--- config.mk ---
export PLATFORM = asap7
export DESIGN_NAME = node_mac_sched
export DESIGN_NICKNAME = d
export VERILOG_FILES = /design/src/rtl/node_mac_sched.sv
export SDC_FILE = /design/constraint.sdc
export NUM_CORES = 2
export LEC_CHECK = 0
export ABC_AREA = 1
export BUFFER_PORTS_ARGS = -buffer_cell BUFx4_ASAP7_75t_R
export CORE_MARGIN = 1
export CORE_UTILIZATION = 36
export CORNER = BC
export CTS_BUF_LIST = BUFx4_ASAP7_75t_R
export CTS_CLUSTER_DIAMETER = 40
export CTS_CLUSTER_SIZE = 10
export DETAILED_ROUTE_END_ITERATION = 8
export PLACE_DENSITY_LB_ADDON = 0.25
export SYNTH_ARGS = -nofsm -noshare
export SYNTH_HDL_FRONTEND = slang
export SYNTH_SLANG_ARGS = --single-unit
--- constraint.sdc ---
# times in ps, capacitances in fF
create_clock -name clk -period 2900 [get_ports clk]
set_clock_uncertainty 20 [all_clocks]
set_input_delay 435 -clock clk [delete_from_list [all_inputs] [get_ports clk]]
set_output_delay 435 -clock clk [all_outputs]
set_load 2 [all_outputs]
--- src/rtl/node_mac_sched.sv ---
// Serial neuron evaluator: ReLU(sum(a_i * w_i) + bias) using one shared multiplier and adder.
// Define NODE_MAC_PIPE_EN to register the product between the multiplier and the adder.
module node_mac_sched #(
  parameter int unsigned N_IN = 30,
  parameter int unsigned W_AW = 5
) (
  input  logic            clk,
  input  logic            rst_n,
  input  logic            start,
  output logic            busy,
  input  logic            a_valid,
  output logic            a_ready,
  input  logic [31:0]     a_data,
  output logic [W_AW-1:0] w_addr,
  input  logic [31:0]     w_data,
  input  logic [31:0]     bias,
  output logic            n_valid,
  input  logic            n_ready,
  output logic [31:0]     n_data
);

  typedef enum logic [2:0] {
    StIdle,
    StAccum,
    StBias,
`ifdef NODE_MAC_PIPE_EN
    StDrain,
`endif
    StOut
  } state_e;

  // Single-precision multiply, round-to-nearest-even; denormals flush to zero.
  function automatic logic [31:0] fp_mul(input logic [31:0] a, input logic [31:0] b);
    logic        sgn;
    logic [47:0] prod;
    logic [24:0] man;
    logic        grd;
    logic        stk;
    int          exp;
    sgn = a[31] ^ b[31];
    if (a[30:23] == 8'hff || b[30:23] == 8'hff) return {sgn, 8'hff, 23'd0};
    if (a[30:23] == 8'h00 || b[30:23] == 8'h00) return {sgn, 31'd0};
    prod = {24'd0, 1'b1, a[22:0]} * {24'd0, 1'b1, b[22:0]};
    exp  = int'(a[30:23]) + int'(b[30:23]) - 127;
    if (prod[47]) begin
      man = {1'b0, prod[47:24]};
      grd = prod[23];
      stk = |prod[22:0];
      exp = exp + 1;
    end else begin
      man = {1'b0, prod[46:23]};
      grd = prod[22];
      stk = |prod[21:0];
    end
    if (grd && (stk || man[0])) man = man + 25'd1;
    if (man[24]) begin
      man = man >> 1;
      exp = exp + 1;
    end
    if (exp >= 255) return {sgn, 8'hff, 23'd0};
    if (exp <= 0) return {sgn, 31'd0};
    return {sgn, exp[7:0], man[22:0]};
  endfunction

  // Single-precision add with guard/round/sticky bits, round-to-nearest-even.
  function automatic logic [31:0] fp_add(input logic [31:0] a, input logic [31:0] b);
    logic [31:0] x;
    logic [31:0] y;
    logic [26:0] mx;
    logic [26:0] my;
    logic [26:0] mask;
    logic [27:0] sum;
    logic [24:0] man;
    logic        grd;
    logic        stk;
    int          exp;
    int          sh;
    grd = 1'b0;
    stk = 1'b0;
    if (a[30:23] == 8'hff) return a;
    if (b[30:23] == 8'hff) return b;
    if (a[30:23] == 8'h00 && b[30:23] == 8'h00) return {a[31] & b[31], 31'd0};
    if (a[30:23] == 8'h00) return b;
    if (b[30:23] == 8'h00) return a;
    if (a[30:0] >= b[30:0]) begin
      x = a;
      y = b;
    end else begin
      x = b;
      y = a;
    end
    exp = int'(x[30:23]);
    sh  = exp - int'(y[30:23]);
    mx  = {1'b1, x[22:0], 3'b000};
    my  = {1'b1, y[22:0], 3'b000};
    if (sh > 26) begin
      my = 27'd1;
    end else if (sh > 0) begin
      mask = (27'd1 << sh) - 27'd1;
      stk  = |(my & mask);
      my   = (my >> sh) | {26'd0, stk};
    end
    if (x[31] == y[31]) begin
      sum = {1'b0, mx} + {1'b0, my};
      if (sum[27]) begin
        sum = {1'b0, sum[27:2], sum[1] | sum[0]};
        exp = exp + 1;
      end
    end else begin
      sum = {1'b0, mx} - {1'b0, my};
      if (sum == 28'd0) return 32'd0;
      for (int i = 0; i < 26; i++) begin
        if (!sum[26]) begin
          sum = sum << 1;
          exp = exp - 1;
        end
      end
    end
    man = {1'b0, sum[26:3]};
    grd = sum[2];
    stk = |sum[1:0];
    if (grd && (stk || man[0])) man = man + 25'd1;
    if (man[24]) begin
      man = man >> 1;
      exp = exp + 1;
    end
    if (exp >= 255) return {x[31], 8'hff, 23'd0};
    if (exp <= 0) return {x[31], 31'd0};
    return {x[31], exp[7:0], man[22:0]};
  endfunction

  state_e          state_q, state_d;
  logic [31:0]     acc_q, acc_d;
  logic [W_AW-1:0] cnt_q, cnt_d;
  logic [31:0]     n_data_q, n_data_d;
  logic [31:0]     prod;
  logic [31:0]     add_b;
  logic [31:0]     add_res;
  logic            beat;
  logic            last_beat;
`ifdef NODE_MAC_PIPE_EN
  logic [31:0]     prod_q, prod_d;
  logic            prod_v_q, prod_v_d;
`endif

  assign beat      = (state_q == StAccum) && a_valid;
  assign last_beat = beat && (cnt_q == W_AW'(N_IN - 1));
  assign prod      = fp_mul(a_data, w_data);
  assign add_res   = fp_add(acc_q, add_b);

  assign busy    = (state_q != StIdle);
  assign a_ready = (state_q == StAccum);
  assign n_valid = (state_q == StOut);
  assign w_addr  = a_ready ? cnt_q : '0;
  assign n_data  = n_data_q;

  always_comb begin
    state_d  = state_q;
    acc_d    = acc_q;
    cnt_d    = cnt_q;
    n_data_d = n_data_q;
`ifdef NODE_MAC_PIPE_EN
    add_b    = prod_q;
    prod_d   = prod_q;
    prod_v_d = 1'b0;
`else
    add_b    = prod;
`endif
    unique case (state_q)
      StIdle: begin
        if (start) begin
          acc_d   = '0;
          cnt_d   = '0;
          state_d = StAccum;
        end
      end
      StAccum: begin
`ifdef NODE_MAC_PIPE_EN
        // Product of the previous beat is folded in while this beat multiplies.
        if (prod_v_q) acc_d = add_res;
        if (beat) begin
          prod_d   = prod;
          prod_v_d = 1'b1;
          cnt_d    = cnt_q + W_AW'(1);
        end
        if (last_beat) begin
          cnt_d   = '0;
          state_d = StDrain;
        end
`else
        if (beat) begin
          acc_d = add_res;
          cnt_d = cnt_q + W_AW'(1);
        end
        if (last_beat) begin
          cnt_d   = '0;
          state_d = StBias;
        end
`endif
      end
`ifdef NODE_MAC_PIPE_EN
      StDrain: begin
        if (prod_v_q) acc_d = add_res;
        state_d = StBias;
      end
`endif
      StBias: begin
        add_b    = bias;
        acc_d    = add_res;
        // ReLU: any set sign bit, including -0.0, yields +0.
        n_data_d = add_res[31] ? 32'd0 : add_res;
        state_d  = StOut;
      end
      StOut: begin
        if (n_ready) state_d = StIdle;
      end
      default: state_d = StIdle;
    endcase
  end

  always_ff @(posedge clk) begin
    if (!rst_n) begin
      state_q  <= StIdle;
      acc_q    <= '0;
      cnt_q    <= '0;
      n_data_q <= '0;
`ifdef NODE_MAC_PIPE_EN
      prod_q   <= '0;
      prod_v_q <= 1'b0;
`endif
    end else begin
      state_q  <= state_d;
      acc_q    <= acc_d;
      cnt_q    <= cnt_d;
      n_data_q <= n_data_d;
`ifdef NODE_MAC_PIPE_EN
      prod_q   <= prod_d;
      prod_v_q <= prod_v_d;
`endif
    end
  end

endmodule

==> metrics.cfg <==
[run_status]
status=finished, final reports clean

[global_route]
grt.busiest_layer=M3
gr-usage-m2_pct=23.53
grt_pass1_vias=63780
use_m3_pct=24.46
grtUsagem4_pct=1.222
grt_max_degree=69
grt-ovfl-total=0
track_usage_pct=10.62
grt_pass1_wl_mm=33.66

[placement]
post-place-ws_ps=-37.21
place.detailed.hpwl_mm=19.37
globalplace.congestion=0.6171
port_buffers=139
placed_area_um2=938.6

[synth]
synthDistinctLibCells=49
syn_area_per_cell_um2=0.1011
yosysWarnings=1
synth_area_um2=804.0
synthMostInstantiatedCell=INVx1
synth-async-reset-ratio_pct=0
synth.area.top_cells=FAx1 (12%), NAND2x1 (11%), NOR2x1 (9.3%)
yosysTopAreaCell=FAx1
synth_commonest_cells=INVx1 (1575), NAND2x1 (968), NOR2x1 (855), AND2x2 (681), AOI21x1 (600)
yosys.area.top_type_share_pct=12.34
synth_seq_cells=70
ys_seq_area_share_pct=2.539
syn-instance-count=7954
synth_nets=8541
synth_ff_type=DFFHQNx1

[clock_tree]
hold_buffers=0
clk_latency_ps=49
cts_tree=done
htreeDepth=3
cts_root_buf=BUFx4
cts.clk_slew.worst_paths_ps=20
cts_num_sinks=70
cts_made_buffers=9
clockBufferDepth=2

[timing]
setup_slack_ps=43.06
relSlewSlack_pct=46.86
setup_tns_ps=0
clock.fmax_ghz=0.3500
rsz0062_at_grt=yes
worst_slew_pin_slew_ps=170.1
finalCriticalPeriod_ps=2857
setup_viol=0
slew_violations=0
timing.final.crit_share_pct=98.52
hold_violations=0

[floorplanning]
ios=141
coreArea_mm2=0.002217
die_area_mm2=0.002426
die_y_um=49.26
initial_core_util_pct=36.26
fp.dieW_um=49.26
rows=174

[setup_path]
r2r-end=n_data[8]
r2r-start=state_q[1]
slowest_delay_ps=40
path_class=in2reg
crit_path_start_kind=input pin
cp_slowest_cell=FAx1
arrival_ps=2872
path_max_fanout=16
reg2reg_slack_ps=937
crit_path_frequent_cell=OAI21x1
reg2reg_depth=94
startpoint=a_data[12]
cp_data_required_time_ps=2915
cp-end-kind=register

[worst_hold_path]
hold_depth=2
holdPathEnd=n_data[5]
min_path_type=reg2reg
hold_start=n_data[5]

[detailed_routing]
wl_per_cell_um=2.243
vias=67890
wl_mm=22.03
firstDrtPassIters=5
drt_iter0_drc=1081
drc_errors=0
viasPerCell=6.913
ant_nets=0

[final_layout]
fin_nets=9967
diodes=0
layout-drive-gt1-share_pct=34.91
final_area_um2=967.7
area_growth_pct=20.35

[flow_run]
max_cap_violations=0

## sequential cells by signal, summed over array words and instances, names as in the netlist
register,cells
n_data,31
acc_q,32
cnt_q,5
state_q,2
## cell type report
class                      instances  area (um^2)
inverter                        1628        72.55
tap                              436        12.71
multi-input combinational       5990        702.4
clock inverter                     7       0.4957
fill                           11930         1250
tie                                1      0.04374
timing repair buffer            1680        158.1
sequential                        70        20.41
clock buffer                       9       0.9185
## how the worst max path moves through the flow
stage	to	slack (ps)	depth (start not counted)
2_1_floorplan	acc_q[10]	-59	133
3_3_place_gp	n_data[8]	-18	129
3_5_place_dp	n_data[11]	-37	132
4_1_cts	n_data[11]	7	132
5_1_grt	n_data[11]	-34	139
6_report	n_data[8]	43	129
## stage by stage
stage	hold slack, ps	instances	util, %
CTS	25.62	9642	42.39
finish	25.60	9821	43.64
global placement	25.23	9626	42.33
detailed placement	25.31	9626	42.33
floorplan	24.21	7954	-
global route	27.36	9821	43.64
## layer usage
layer,wire length (um),up-vias
M1,-,26580
M3,12080,2898
M4,1458,303
M6,16,0
M5,515,10
M7,0,-
M2,7951,38100
## repair_timing
item,in CTS,in global routing
endpoints found under the setup margin,0,62
gates resized for setup,0,229
setup buffers,0,165
## worst max-delay path: cells and delay by family
family	cells	cell delay, ps
xor+xnor	16	430
simple gates	41	681
compound gates	35	554
fa+ha+maj	8	269
buf+inv	29	450
## logic make-up (layout without fill, tap and decap cells)
logic type               after synthesis  in the layout  synth area share [%]
AO/OA/AOI/OAI                       1778           1778                 24.68
flip-flops                            70             70                 2.539
buffers and inverters               1897           3324                 11.62
AND/OR/NAND/NOR                     3281           3285                 40.07
XOR/XNOR                             428            428                 8.537
adder cells (fa/ha/maj)              499            499                 12.55
other                                  1              1              0.005440
## placed cells by master (no fill, tap or decap), drive strengths merged, types with 164 or more instances in the layout
cell,count
AND2,683
AND3,164
AO21,402
AOI21,600
BUF,1689
FA,486
INV,1635
NAND2,1016
NAND3,256
NOR2,903
OAI21,541
XOR2,360
Power is left out: the tool's default activity adds up to more than one toggle a clock period on the data nets, which glitch-free logic cannot reach.
